[config.mk]
export PLATFORM = asap7
export DESIGN_NAME = mem_arbiter_n_flat
export DESIGN_NICKNAME = d
export VERILOG_FILES = /design/src/rtl/mem_arbiter_n_if.sv /design/src/rtl/mem_arbiter_n.sv /design/src/flat_wrapper.sv
export SDC_FILE = /design/constraint.sdc
export NUM_CORES = 1
export LEC_CHECK = 0
export BUFFER_PORTS_ARGS = -buffer_cell BUFx2_ASAP7_75t_R
export CORE_AREA = 1 1 46.4 46.6
export CORNER = BC
export CTS_CLUSTER_SIZE = 10
export DETAILED_ROUTE_END_ITERATION = 10
export DIE_AREA = 0 0 47.4 47.6
export PLACE_DENSITY = 0.43
export REMOVE_ABC_BUFFERS = 1
export SYNTH_ARGS = -nofsm -noshare
export SYNTH_HDL_FRONTEND = slang
export SYNTH_SLANG_ARGS = --single-unit
[constraint.sdc]
# times in ps, capacitances in fF
create_clock -name clk -period 590 [get_ports clk]
set_clock_uncertainty 20 [all_clocks]
set_input_delay 59 -clock clk [delete_from_list [all_inputs] [get_ports clk]]
set_output_delay 59 -clock clk [all_outputs]
set_load 3 [all_outputs]
[src/rtl/mem_arbiter_n_if.sv]
// -----------------------------------------------------------------------------
// mem_arbiter_n_if
// Bundles the requester-side and downstream-memory-side signals of the
// N-channel line arbiter.
//   Requester side : port_read, port_write, port_address, port_wdata (to arbiter)
//                    port_resp, port_rdata (from arbiter)
//   Memory side    : mem_read, mem_write, mem_address, mem_wdata (from arbiter)
//                    mem_rdata, mem_resp (to arbiter)
// Modports:
//   slave  - the arbiter itself
//   master - the environment (requesters plus downstream memory)
// Parameters NUM_PORTS and s_offset must match the arbiter instance.
// -----------------------------------------------------------------------------
interface mem_arbiter_n_if #(
  parameter int NUM_PORTS = 2,
  parameter int s_offset  = 5
);
  localparam int LINE = (2**s_offset) * 8;

  logic [NUM_PORTS-1:0]      port_read;
  logic [NUM_PORTS-1:0]      port_write;
  logic [NUM_PORTS*32-1:0]   port_address;
  logic [NUM_PORTS*LINE-1:0] port_wdata;
  logic [NUM_PORTS-1:0]      port_resp;
  logic [LINE-1:0]           port_rdata;

  logic                      mem_read;
  logic                      mem_write;
  logic [31:0]               mem_address;
  logic [LINE-1:0]           mem_wdata;
  logic [LINE-1:0]           mem_rdata;
  logic                      mem_resp;

  modport slave (
    input  port_read, port_write, port_address, port_wdata, mem_rdata, mem_resp,
    output port_resp, port_rdata, mem_read, mem_write, mem_address, mem_wdata
  );

  modport master (
    output port_read, port_write, port_address, port_wdata, mem_rdata, mem_resp,
    input  port_resp, port_rdata, mem_read, mem_write, mem_address, mem_wdata
  );
endinterface

[src/rtl/mem_arbiter_n.sv]
// -----------------------------------------------------------------------------
// mem_arbiter_n
// Arbitrates NUM_PORTS line read/write requesters onto a single downstream
// memory (cacheline adaptor) channel, one transaction at a time.
// Ports:
//   clk  - single clock, rising edge
//   rst  - asynchronous active-high reset
//   bus  - mem_arbiter_n_if.slave: per-channel requests/wdata in, one-cycle
//          per-channel completion pulse plus shared read line out, downstream
//          read/write/address/wdata out, downstream rdata/resp in.
// Build option:
//   MEM_ARBITER_RR_EN defined   -> round-robin arbitration
//   MEM_ARBITER_RR_EN undefined -> fixed priority, lowest channel index wins
// Transaction flow: IDLE (grant + capture) -> BUSY (hold until mem_resp,
// completion pulse in that same cycle) -> DONE (one quiet cycle) -> IDLE.
// -----------------------------------------------------------------------------
module mem_arbiter_n #(
  parameter int NUM_PORTS = 2,
  parameter int s_offset  = 5
) (
  input  logic           clk,
  input  logic           rst,
  mem_arbiter_n_if.slave bus
);
  localparam int LINE = (2**s_offset) * 8;
  localparam int GW   = $clog2(NUM_PORTS);

  typedef enum logic [1:0] {
    IDLE = 2'd0,
    BUSY = 2'd1,
    DONE = 2'd2
  } state_e;

  state_e               state_q, state_d;
  logic [GW-1:0]        grant_q;
  logic                 mem_read_q;
  logic                 mem_write_q;
  logic [31:0]          mem_address_q;
  logic [LINE-1:0]      mem_wdata_q;

  logic [NUM_PORTS-1:0] req_s;
  logic                 any_req_s;
  logic                 grant_s;
  logic                 resp_s;
  logic [GW-1:0]        win_s;
  logic                 win_write_s;
  logic [31:0]          win_addr_s;
  logic [LINE-1:0]      win_wdata_s;
  logic [NUM_PORTS-1:0] port_resp_s;
  logic [LINE-1:0]      port_rdata_s;

  assign req_s     = bus.port_read | bus.port_write;
  assign any_req_s = |req_s;
  assign grant_s   = (state_q == IDLE) && any_req_s;
  // A mem_resp outside BUSY (e.g. a late one after reset) is ignored here.
  assign resp_s    = (state_q == BUSY) && bus.mem_resp;

`ifdef MEM_ARBITER_RR_EN
  logic [GW-1:0] rr_ptr_q;
  logic [GW-1:0] rr_idx_s;
  logic          found_s;

  // Round-robin pick: scan from the slot after the previous winner.
  always_comb begin
    win_s    = '0;
    rr_idx_s = '0;
    found_s  = 1'b0;
    for (int k = 1; k <= NUM_PORTS; k++) begin
      rr_idx_s = GW'((int'(rr_ptr_q) + k) % NUM_PORTS);
      win_s    = (!found_s && req_s[rr_idx_s]) ? rr_idx_s : win_s;
      found_s  = found_s | req_s[rr_idx_s];
    end
  end

  // Pointer remembers the last winner; reset value makes channel 0 first.
  always_ff @(posedge clk or posedge rst) begin
    if (rst) begin
      rr_ptr_q <= GW'(NUM_PORTS - 1);
    end else if (grant_s) begin
      rr_ptr_q <= win_s;
    end else begin
      rr_ptr_q <= rr_ptr_q;
    end
  end
`else
  // Fixed priority pick: descending scan so the lowest requester wins.
  always_comb begin
    win_s = '0;
    for (int k = NUM_PORTS - 1; k >= 0; k--) begin
      win_s = req_s[GW'(k)] ? GW'(k) : win_s;
    end
  end
`endif

  // Winner's operation, address and line; write dominates a simultaneous read.
  always_comb begin
    win_write_s = bus.port_write[win_s];
    win_addr_s  = bus.port_address[32*int'(win_s) +: 32];
    win_wdata_s = bus.port_wdata[LINE*int'(win_s) +: LINE];
  end

  // FSM state register.
  always_ff @(posedge clk or posedge rst) begin
    if (rst) begin
      state_q <= IDLE;
    end else begin
      state_q <= state_d;
    end
  end

  // FSM next-state logic.
  always_comb begin
    state_d = state_q;
    case (state_q)
      IDLE:    state_d = any_req_s ? BUSY : IDLE;
      BUSY:    state_d = bus.mem_resp ? DONE : BUSY;
      DONE:    state_d = IDLE;
      default: state_d = IDLE;
    endcase
  end

  // Transaction capture: downstream outputs are registered at grant and held
  // until mem_resp, so requester activity during BUSY cannot disturb them.
  always_ff @(posedge clk or posedge rst) begin
    if (rst) begin
      grant_q       <= '0;
      mem_read_q    <= 1'b0;
      mem_write_q   <= 1'b0;
      mem_address_q <= 32'h0000_0000;
      mem_wdata_q   <= '0;
    end else if (grant_s) begin
      grant_q       <= win_s;
      mem_read_q    <= ~win_write_s;
      mem_write_q   <= win_write_s;
      mem_address_q <= win_addr_s;
      mem_wdata_q   <= win_wdata_s;
    end else if (resp_s) begin
      grant_q       <= grant_q;
      mem_read_q    <= 1'b0;
      mem_write_q   <= 1'b0;
      mem_address_q <= 32'h0000_0000;
      mem_wdata_q   <= '0;
    end else begin
      grant_q       <= grant_q;
      mem_read_q    <= mem_read_q;
      mem_write_q   <= mem_write_q;
      mem_address_q <= mem_address_q;
      mem_wdata_q   <= mem_wdata_q;
    end
  end

  // FSM outputs: completion pulse and read line pass through in the mem_resp cycle.
  always_comb begin
    port_resp_s  = '0;
    port_rdata_s = '0;
    if (resp_s) begin
      port_resp_s[grant_q] = 1'b1;
      port_rdata_s         = bus.mem_rdata;
    end else begin
      port_resp_s  = '0;
      port_rdata_s = '0;
    end
  end

  assign bus.port_resp   = port_resp_s;
  assign bus.port_rdata  = port_rdata_s;
  assign bus.mem_read    = mem_read_q;
  assign bus.mem_write   = mem_write_q;
  assign bus.mem_address = mem_address_q;
  assign bus.mem_wdata   = mem_wdata_q;
endmodule
[src/flat_wrapper.sv]
// flat-port wrapper written by rule: the top's interface ports become plain ports
module mem_arbiter_n_flat 
#(
  parameter int NUM_PORTS = 2,
  parameter int s_offset  = 5
)
  (clk, rst, bus_port_read, bus_port_write, bus_port_address, bus_port_wdata, bus_mem_rdata, bus_mem_resp, bus_port_resp, bus_port_rdata, bus_mem_read, bus_mem_write, bus_mem_address, bus_mem_wdata);
  mem_arbiter_n_if #(.NUM_PORTS(NUM_PORTS), .s_offset(s_offset)) bus_i ();
  input  logic clk;
  input  logic rst;
  input wire logic [$bits(bus_i.port_read)-1:0] bus_port_read;
  input wire logic [$bits(bus_i.port_write)-1:0] bus_port_write;
  input wire logic [$bits(bus_i.port_address)-1:0] bus_port_address;
  input wire logic [$bits(bus_i.port_wdata)-1:0] bus_port_wdata;
  input wire logic [$bits(bus_i.mem_rdata)-1:0] bus_mem_rdata;
  input wire logic [$bits(bus_i.mem_resp)-1:0] bus_mem_resp;
  output wire logic [$bits(bus_i.port_resp)-1:0] bus_port_resp;
  output wire logic [$bits(bus_i.port_rdata)-1:0] bus_port_rdata;
  output wire logic [$bits(bus_i.mem_read)-1:0] bus_mem_read;
  output wire logic [$bits(bus_i.mem_write)-1:0] bus_mem_write;
  output wire logic [$bits(bus_i.mem_address)-1:0] bus_mem_address;
  output wire logic [$bits(bus_i.mem_wdata)-1:0] bus_mem_wdata;
  assign bus_i.port_read = bus_port_read;
  assign bus_i.port_write = bus_port_write;
  assign bus_i.port_address = bus_port_address;
  assign bus_i.port_wdata = bus_port_wdata;
  assign bus_i.mem_rdata = bus_mem_rdata;
  assign bus_i.mem_resp = bus_mem_resp;
  assign bus_port_resp = bus_i.port_resp;
  assign bus_port_rdata = bus_i.port_rdata;
  assign bus_mem_read = bus_i.mem_read;
  assign bus_mem_write = bus_i.mem_write;
  assign bus_mem_address = bus_i.mem_address;
  assign bus_mem_wdata = bus_i.mem_wdata;
  mem_arbiter_n #(.NUM_PORTS(NUM_PORTS), .s_offset(s_offset)) u_core (.clk(clk), .rst(rst), .bus(bus_i));
endmodule
==> flow_summary.yaml, run 1 <==
worst_setup_path:
  crit_fanout: 79
  worstReg2RegEnd: "u_core.bus.mem_wdata[241]"
  cpPeakStageDelay_ps: 54
  crit_path_end_kind: "primary output"
  cp-start-kind: "flip-flop"
  worst-setup-path-type: "reg2out"
  required_ps: 511
  slowest_stage: "DFFASRHQNx1"
  crit_arrival_ps: 344
  r2r_setup_slack_ps: 219
  cp_cell_sequence: "INVx3, BUFx3, AND3x1, BUFx2"
  r2r_start: "u_core.state_q[0]"
  r2r_cells: 5
  startpoint: "u_core.state_q[0]"
worst_hold_path:
  holdPathEnd: "u_core.bus.mem_wdata[200]"
  hold_path_depth: 3
  hp-start: "bus_port_wdata[200]"
  min_path_type: "in2reg"
die:
  die_y_um: 47.6
  start_util_pct: 11.9
  core_area_um2: 2060
  dieWidth_um: 47.4
  die_area_um2: 2260
  fp-row-count: 168
  ios: 1387
logic_synthesis:
  ys.warnings.count: 1
  synth.avg_cell_area_um2: 0.126
  synth-seq-cells: 292
  synth.distinct_cells: 19
  synth_cells: 1936
  synth_ff_type: "DFFASRHQNx1"
  ys_seq_area_share_pct: 45.2
  synth_area_um2: 245
  synthArstFlopShare_pct: 100
layout:
  layout_common_cells: "1758 x BUFx2, 546 x AND3x1, 292 x DFFASRHQNx1, 292 x TIEHIx1, 290 x INVx1"
  nets: 4698
  syn_to_final_growth_pct: 64.5
  drive_above_1_share_pct: 55.9
  n_fill_cell: 9218
  n_antenna_cell: 0
  final_common_cell: "BUFx2"
route:
  vias: 27939
  wl_per_cell_um: 3.53
  dr.pass1.iters: 5
  drt_first_iter_violations: 517
  drc: 0
  drt-total-wl_um: 15100
  viasPerCell: 6.52
  final_antenna_net_count: 0
placement:
  hpwl_um: 12000
  port_buffers: 1097
  pre_cts_ws_ps: 242
  gp_congestion: 0.743
power:
  p_leak_uw: 0.214
  power_frac_seq_pct: 22.2
  p_per_area_nw_per_um2: 14800
  switchingPower_uw: 2380
  power_frac_comb_pct: 58.8
  irDropWorstVdd_uv: 3500
  power.share.clock_pct: 19.1
  p_int_uw: 3570
  swShare_pct: 40.0
timing:
  setup_viol: 0
  hold_viol: 0
  hold_ws_ps: 4.06
  period_share_pct: 71.7
  relSlewSlack_pct: 10.8
  max_clock_freq_mhz: 2370
  worst_pin_slew_ps: 285
  period_needed_ps: 423
  rsz0062_at_grt: "false"
  final_max_slew_viol_count: 0
  setup_ws_ps: 167
clock_network:
  cts_post_setup_buffers_inserted: 0
  cts_tree: "done"
  htree_num_levels: 2
  clk_pin_slew_ps: 9
  cts_buffers: 35
  cts_hold_buf: 660
  clockRootBuffer: "BUFx16f"
  postCtsResizedCells: 0
  clock_latency_ps: 69
  clockBufferDepth: 3
  cts_num_sinks: 292
global_route:
  gr-total-overflow: 0
  grt_max_degree: 112
  grt_pass1_vias: 25900
  grtUsageTotal_pct: 7.70
  grt_pass1_wl_um: 20000
flow_run:
  max_cap_viol_count: 0
run_status:
  status: "completed"
## synthesized netlist by cell type (2+ instances only)
cell | n | area share, %
BUFx3 | 39 | 1.4
DFFASRHQNx1 | 292 | 45
NAND2x2 | 2 | 0.12
OA21x2 | 289 | 12
INVx1 | 292 | 5.2
AO21x2 | 10 | 0.42
BUFx2 | 162 | 4.8
AND3x1 | 546 | 20
AO21x1 | 280 | 10
BUFx6f | 13 | 0.77
BUFx4f | 3 | 0.14
## metal layers
layer | GRT usage, % | vias to the layer above | wire [µm]
M2 | 14.3 | 15125 | 4920
M3 | 15.0 | 2180 | 6800
M4 | 5.51 | 634 | 2270
M1 | - | 9980 | -
M6 | 0 | 6 | 4
M5 | 3.15 | 14 | 1110
M7 | 0.0660 | - | 20
## worst max path at each step
stage	to	slack, ps	depth (start not counted)
after global placement	u_core.bus.mem_wdata[238]	240	5
after CTS	bus_port_rdata[84]	175	4
after global routing	bus_port_rdata[84]	150	4
final	bus_port_rdata[84]	167	4
after detailed placement	u_core.bus.mem_wdata[238]	242	5
after floorplan	bus_port_resp[0]	-1270	2
## area by class of cell
cell class | count | area [µm²] | area share [%]
clock buffer | 36 | 14.8 | 3.68
clock inverter | 4 | 1.18 | 0.293
inverter | 292 | 12.8 | 3.19
multi-input combinational | 1133 | 104 | 25.8
sequential | 292 | 111 | 27.5
tap | 421 | 12.3 | 3.05
tie | 293 | 12.8 | 3.18
timing repair buffer | 1812 | 134 | 33.3
## registers in the layout, summed over array words and instances (netlist names)
name,cells
u_core.state_q,2
u_core.bus.mem_write,1
u_core.bus.mem_address,32
u_core.bus.mem_read,1
u_core.bus.mem_wdata,256
## critical path, delay by kind of cell (launching register included)
kind          cells  cell delay, ps
buf+inv           3             114
flops             1              54
simple gates      1              36
## cells by family after synthesis
family	share of synthesized area, %
AND/OR/NAND/NOR	19.8
AO/OA/AOI/OAI	22.6
flip-flops	45.2
other	0.0357
buffers and inverters	12.4
## metrics by stage
| stage | utilization (%) | area, µm² | instances | power [µW] | TNS, ps |
|---|---|---|---|---|---|
| CTS | 19.5 | 402 | 4281 | 5980 | 0 |
| global placement | 16.4 | 337 | 3580 | 4680 | 0 |
| detailed placement | 16.4 | 338 | 3581 | 4660 | 0 |
| floorplan | - | 240 | 2010 | 3500 | -554130 |
| finish | 19.6 | 402 | 4283 | 5950 | 0 |
| global route | 19.6 | 402 | 4283 | 6170 | 0 |
## power by group through the flow
stage / Combinational [µW] / Sequential [µW] / Clock, µW
floorplan: 2100 / 1400 / 0
global placement: 3350 / 1330 / 0
detailed placement: 3330 / 1330 / 0
CTS: 3500 / 1320 / 1150
global route: 3650 / 1330 / 1190
finish: 3490 / 1320 / 1130
No activity file was read; power rests on OpenSTA's default activity.
==> run 2: changes to the inputs <==
==> constraint.sdc (replaced) <==
# times in ps, capacitances in fF
create_clock -name clk -period 340 [get_ports clk]
set_clock_uncertainty 20 [all_clocks]
set_input_delay 34 -clock clk [delete_from_list [all_inputs] [get_ports clk]]
set_output_delay 34 -clock clk [all_outputs]
set_load 3 [all_outputs]
==> run 2 against run 1 <==
  * Total power rose by 88%
  * Global-route usage barely moved
  * First-iteration DRC count rose by 6.2%
  * Worst hold slack got worse by 3.9 ps
  * Clock power rose by 76%
  * Final cell count rose by 10%
  * Die area did not move
  * Worst setup slack got worse by 150 ps
  * Register-to-register slack got worse by 200 ps
  * Critical endpoint unchanged
==> flow_summary.yaml, run 2 (same netlist as run 1, synthesis figures left out) <==
run_status:
  status: "completed"
layout:
  n_antenna_cell: 0
  drive_above_1_share_pct: 60.4
  syn_to_final_growth_pct: 77.9
  final_common_cell: "BUFx2"
  largest_reg_flops: 256
  final_util_pct: 21.2
  finalInstanceArea_um2: 435
  nets: 5137
  n_fill_cell: 9271
  layout_common_cells: "2179 x BUFx2, 546 x AND3x1, 292 x DFFASRHQNx1, 292 x TIEHIx1, 290 x INVx1"
global_route:
  grt_pass1_wl_um: 20100
  grtUsageTotal_pct: 7.73
  grt_max_degree: 100
  grt_pass1_vias: 26120
  gr-total-overflow: 0
placement:
  pre_cts_ws_ps: 71.4
  port_buffers: 1097
  gp_congestion: 0.746
  hpwl_um: 12000
  placed_cell_area_um2: 340
route:
  wl_per_cell_um: 3.24
  drt_first_iter_violations: 549
  dr.pass1.iters: 5
  drt-total-wl_um: 15300
  viasPerCell: 6.29
  final_antenna_net_count: 0
  wl_m2_um: 5010
  m3_wirelength_um: 6720
  vias: 29699
  drc: 0
  wl_m4_um: 2320
power:
  power.total_uw: 11200
  irDropWorstVdd_uv: 5920
  p_per_area_nw_per_um2: 25600
  p_leak_uw: 0.235
die:
  fp-row-count: 168
  dieWidth_um: 47.4
  core_area_um2: 2060
  ios: 1387
  die_area_um2: 2260
  die_y_um: 47.6
  start_util_pct: 11.9
worst_setup_path:
  required_ps: 286
  cp_cell_sequence: "INVx5, BUFx6f, AND3x1, BUFx2"
  startpoint: "u_core.state_q[0]"
  crit_path_end_kind: "primary output"
  slowest_stage: "DFFASRHQNx1"
  r2r_start: "u_core.state_q[0]"
  worst-setup-path-type: "reg2out"
  cp-start-kind: "flip-flop"
  cpPeakStageDelay_ps: 52
  crit_arrival_ps: 274
  crit_fanout: 41
worst_hold_path:
  hp-start: "bus_port_wdata[95]"
  min_path_type: "in2reg"
clock_network:
  cts_buffers: 35
  clock_latency_ps: 69
  clockBufferDepth: 3
  cts_num_sinks: 292
  cts_tree: "done"
  clockRootBuffer: "BUFx16f"
  htree_num_levels: 2
  clk_pin_slew_ps: 10
timing:
  worst_pin_slew_ps: 256
  setup_viol: 0
  relSlewSlack_pct: 20.1
  period_needed_ps: 328
  period_share_pct: 96.3
  rsz0062_at_grt: "false"
  hold_viol: 0
  setup_ws_ps: 12.5
  final_max_slew_viol_count: 0
  max_clock_freq_mhz: 3050
flow_run:
  max_cap_viol_count: 0
==> run 2: stage by stage <==
| stage | cells | hold slack, ps | setup TNS [ps] |
|---|---|---|---|
| 2_1_floorplan | 2010 | 9.30 | -743430 |
| 3_3_place_gp | 3599 | 27.7 | 0 |
| 3_5_place_dp | 3599 | 28.1 | 0 |
| 4_1_cts | 4369 | -44.5 | 0 |
| 5_1_grt | 4722 | -0.235 | 0 |
| 6_report | 4722 | 0.149 | 0 |
==> run 2: area by class of cell <==
| cell class | instances | area, µm² | share of cell area [%] |
|---|---|---|---|
| clock inverters | 3 | 0.627 | 0.144 |
| clock buffers | 37 | 15.2 | 3.50 |
| inverters | 292 | 12.9 | 2.95 |
| multi-input cells | 1133 | 104 | 23.8 |
| repair buffers | 2251 | 167 | 38.4 |
| flip-flops and latches | 292 | 111 | 25.4 |
| well taps | 421 | 12.3 | 2.82 |
| tie cells | 293 | 12.8 | 2.94 |
==> run 2: critical path, delay by kind of cell, from the launching register on <==
| family | cells | cell delay (ps) |
|---|---|---|
| buf+inv | 3 | 77 |
| flops | 1 | 52 |
| simple gates | 1 | 32 |
==> run 2: layer usage <==
metal / GRT usage (%) / part of all wire, %
M3: 14.6 / 44
M5: 3.36 / 7.7
M6: 0.0925 / 0.14
M7: 0.276 / 0.42
M2: 14.1 / 33
M4: 5.90 / 15
==> run 2: repair_timing <==
action,4_1_cts,5_1_grt
hold buffers,729,352
endpoints found under the hold margin,319,136
setup buffers,1,1
endpoints found under the setup margin,103,3
resized for setup,6,0
==> run 2: power by group <==
| group | internal (µW) | switching [µW] | leakage [µW] |
|---|---|---|---|
| logic | 3360 | 3530 | 0.186 |
| registers | 2110 | 173 | 0.0329 |
| clock network | 1360 | 626 | 0.0162 |
| total | 6830 | 4330 | 0.235 |
==> run 2: worst paths after layout <==
kind / endpoint / slack [ps] / depth (start not counted)
setup / recovery: bus_port_rdata[84] / 12 / 4
hold / removal: u_core.bus.mem_wdata[95] / 0.1 / 5
setup reg to reg: u_core.bus.mem_wdata[116] / 15 / 6
hold reg to reg: u_core.bus.mem_read / 30 / 2
max in group asynchronous: u_core.bus.mem_wdata[8] / 208 / 6
min in group asynchronous: u_core.bus.mem_wdata[244] / 5 / 5
==> run 3: changes to the inputs <==
==> constraint.sdc (replaced) <==
# times in ps, capacitances in fF
create_clock -name clk -period 340 [get_ports clk]
set_clock_uncertainty 20 [all_clocks]
set_input_delay 17 -clock clk [delete_from_list [all_inputs] [get_ports clk]]
set_output_delay 17 -clock clk [all_outputs]
set_load 3 [all_outputs]
==> run 3 against run 2 <==
  * Final cell count increased by 7.3%
  * Clock power about the same
  * Die area unchanged
  * Wire length increased by 2.4%
  * Sequential share of layout area decreased by 1.4 points
  * Sequential cell count unchanged
  * Sequential power about the same
  * Global-route usage about the same
  * Critical endpoint unchanged
==> flow_summary.yaml, run 3 (same netlist as run 1, synthesis figures left out) <==
run_status:
  status: "completed"
route:
  final_antenna_net_count: 0
  vias: 31661
  drc: 0
  wl_per_cell_um: 3.09
  dr.pass1.iters: 5
  viasPerCell: 6.25
  drt_first_iter_violations: 581
  drt-total-wl_um: 15700
power:
  p_int_uw: 7110
  power_frac_seq_pct: 19.9
  p_leak_uw: 0.251
  power_frac_comb_pct: 62.6
  power.share.clock_pct: 17.5
  switchingPower_uw: 4400
  irDropWorstVdd_uv: 5900
  swShare_pct: 38.2
  power.total_uw: 11500
  p_per_area_nw_per_um2: 25000
layout:
  final_cells: 5068
  nets: 5483
  drive_above_1_share_pct: 63.3
  syn_to_final_growth_pct: 88.4
  final_util_pct: 22.4
  final_common_cell: "BUFx2"
  layout_common_cells: "2521 x BUFx2, 546 x AND3x1, 292 x DFFASRHQNx1, 292 x TIEHIx1, 290 x INVx1"
  n_fill_cell: 9130
  n_antenna_cell: 0
  largest_reg_flops: 256
placement:
  place_inst: 3600
  hpwl_um: 12000
  port_buffers: 1097
  gp_congestion: 0.761
timing:
  rsz0062_at_grt: "false"
  period_share_pct: 96.0
  hold_viol: 0
  fin_setup_tns_ps: 0
  worst_pin_slew_ps: 218
  setup_viol: 0
  period_needed_ps: 326
  final_max_slew_viol_count: 0
  max_clock_freq_mhz: 3060
  relSlewSlack_pct: 31.9
  hold_ws_ps: 0.254
global_route:
  grt_pass1_wl_um: 20100
  grt_max_degree: 73
  gr-total-overflow: 0
  grtUsageTotal_pct: 7.73
  grt_pass1_vias: 26440
worst_setup_path:
  critPathTopFamily: "simple AND/OR/NAND/NOR gates"
  cpPeakStageDelay_ps: 61
  slowest_stage: "DFFASRHQNx1"
  cp_cell_sequence: "AND2x4, BUFx6f, AND3x1, BUFx2"
  crit_path_end_kind: "primary output"
  crit_arrival_ps: 289
  crit_fanout: 49
  required_ps: 303
  cp-start-kind: "flip-flop"
  cp_num_buf_inv: 2
  worst-setup-path-type: "reg2out"
clock_network:
  cts_buffers: 35
  htree_num_levels: 2
  clockBufferDepth: 3
  clk_pin_slew_ps: 9
  clockRootBuffer: "BUFx16f"
  cts_num_sinks: 292
  clock_latency_ps: 68
  cts_tree: "done"
die:
  start_util_pct: 11.9
  die_y_um: 47.6
  dieWidth_um: 47.4
  die_area_um2: 2260
  core_area_um2: 2060
  fp-row-count: 168
  ios: 1387
worst_hold_path:
  min_path_type: "in2reg"
flow_run:
  max_cap_viol_count: 0
## run 3: final cells by class
cell class                      instances  area (µm²)  area share [%]
Timing Repair Buffer                 2596         192            41.7
Sequential cell                       292         111            24.0
Multi-Input combinational cell       1133         104            22.5
Clock buffer                           38        15.8            3.42
Inverter                              292        12.9            2.81
Tie cell                              293        12.8            2.78
Tap cell                              421        12.3            2.66
Clock inverter                          2       0.539           0.117
Timing Repair inverter                  1      0.0875          0.0190
## run 3: repair_timing
action                                 in CTS  in global routing
hold buffers                              730                694
setup endpoints to repair                 241                185
pin swaps                                   0                  1
setup buffers                               0                  2
gates cloned                                0                  2
endpoints found under the hold margin     335                318
resized for setup                           7                  5
## run 3: through the flow
stage,setup WS (ps),instance area (µm²)
after floorplan,-1510,240
after global placement,63.5,340
after detailed placement,65.6,340
after CTS,2.35,410
after global routing,6.45,461
final,13.6,461
## run 3: power by group through the flow
stage,logic (µW),clock network (µW),registers [µW]
final,7200,2020,2290
after global routing,7520,2100,2320
after CTS,6630,2050,2290
after detailed placement,5770,0,2310
after global placement,5770,0,2310
after floorplan,2490,0,2000
## run 3: metal layers
layer	wire (µm)	global-route usage, %	share of wire (%)
M7	127	0.489	0.81
M4	2360	6.09	15
M6	26	0.0925	0.17
M2	4990	13.8	32
M3	7070	14.7	45
M5	1100	3.29	7.0
## run 3: final timing paths
kind | slack (ps) | to | depth (start not counted) | start
setup / recovery | 14 | bus_port_rdata[84] | 4 | u_core.state_q[1]
setup reg to reg | 33 | u_core.bus.mem_wdata[146] | 5 | u_core.state_q[0]
hold / removal | 0.3 | u_core.bus.mem_read | 6 | bus_port_write[0]
max in group asynchronous | 214 | u_core.bus.mem_wdata[191] | 8 | rst
min in group asynchronous | 9 | u_core.bus.mem_wdata[129] | 7 | rst
hold reg to reg | 30 | u_core.bus.mem_read | 2 | u_core.bus.mem_read
## run 3: worst min-delay path, cell delays in order
cell	delay, ps
BUFx2	12
BUFx2	16
BUFx2	14
AND3x1	18
BUFx2	15
AOI21x1	6
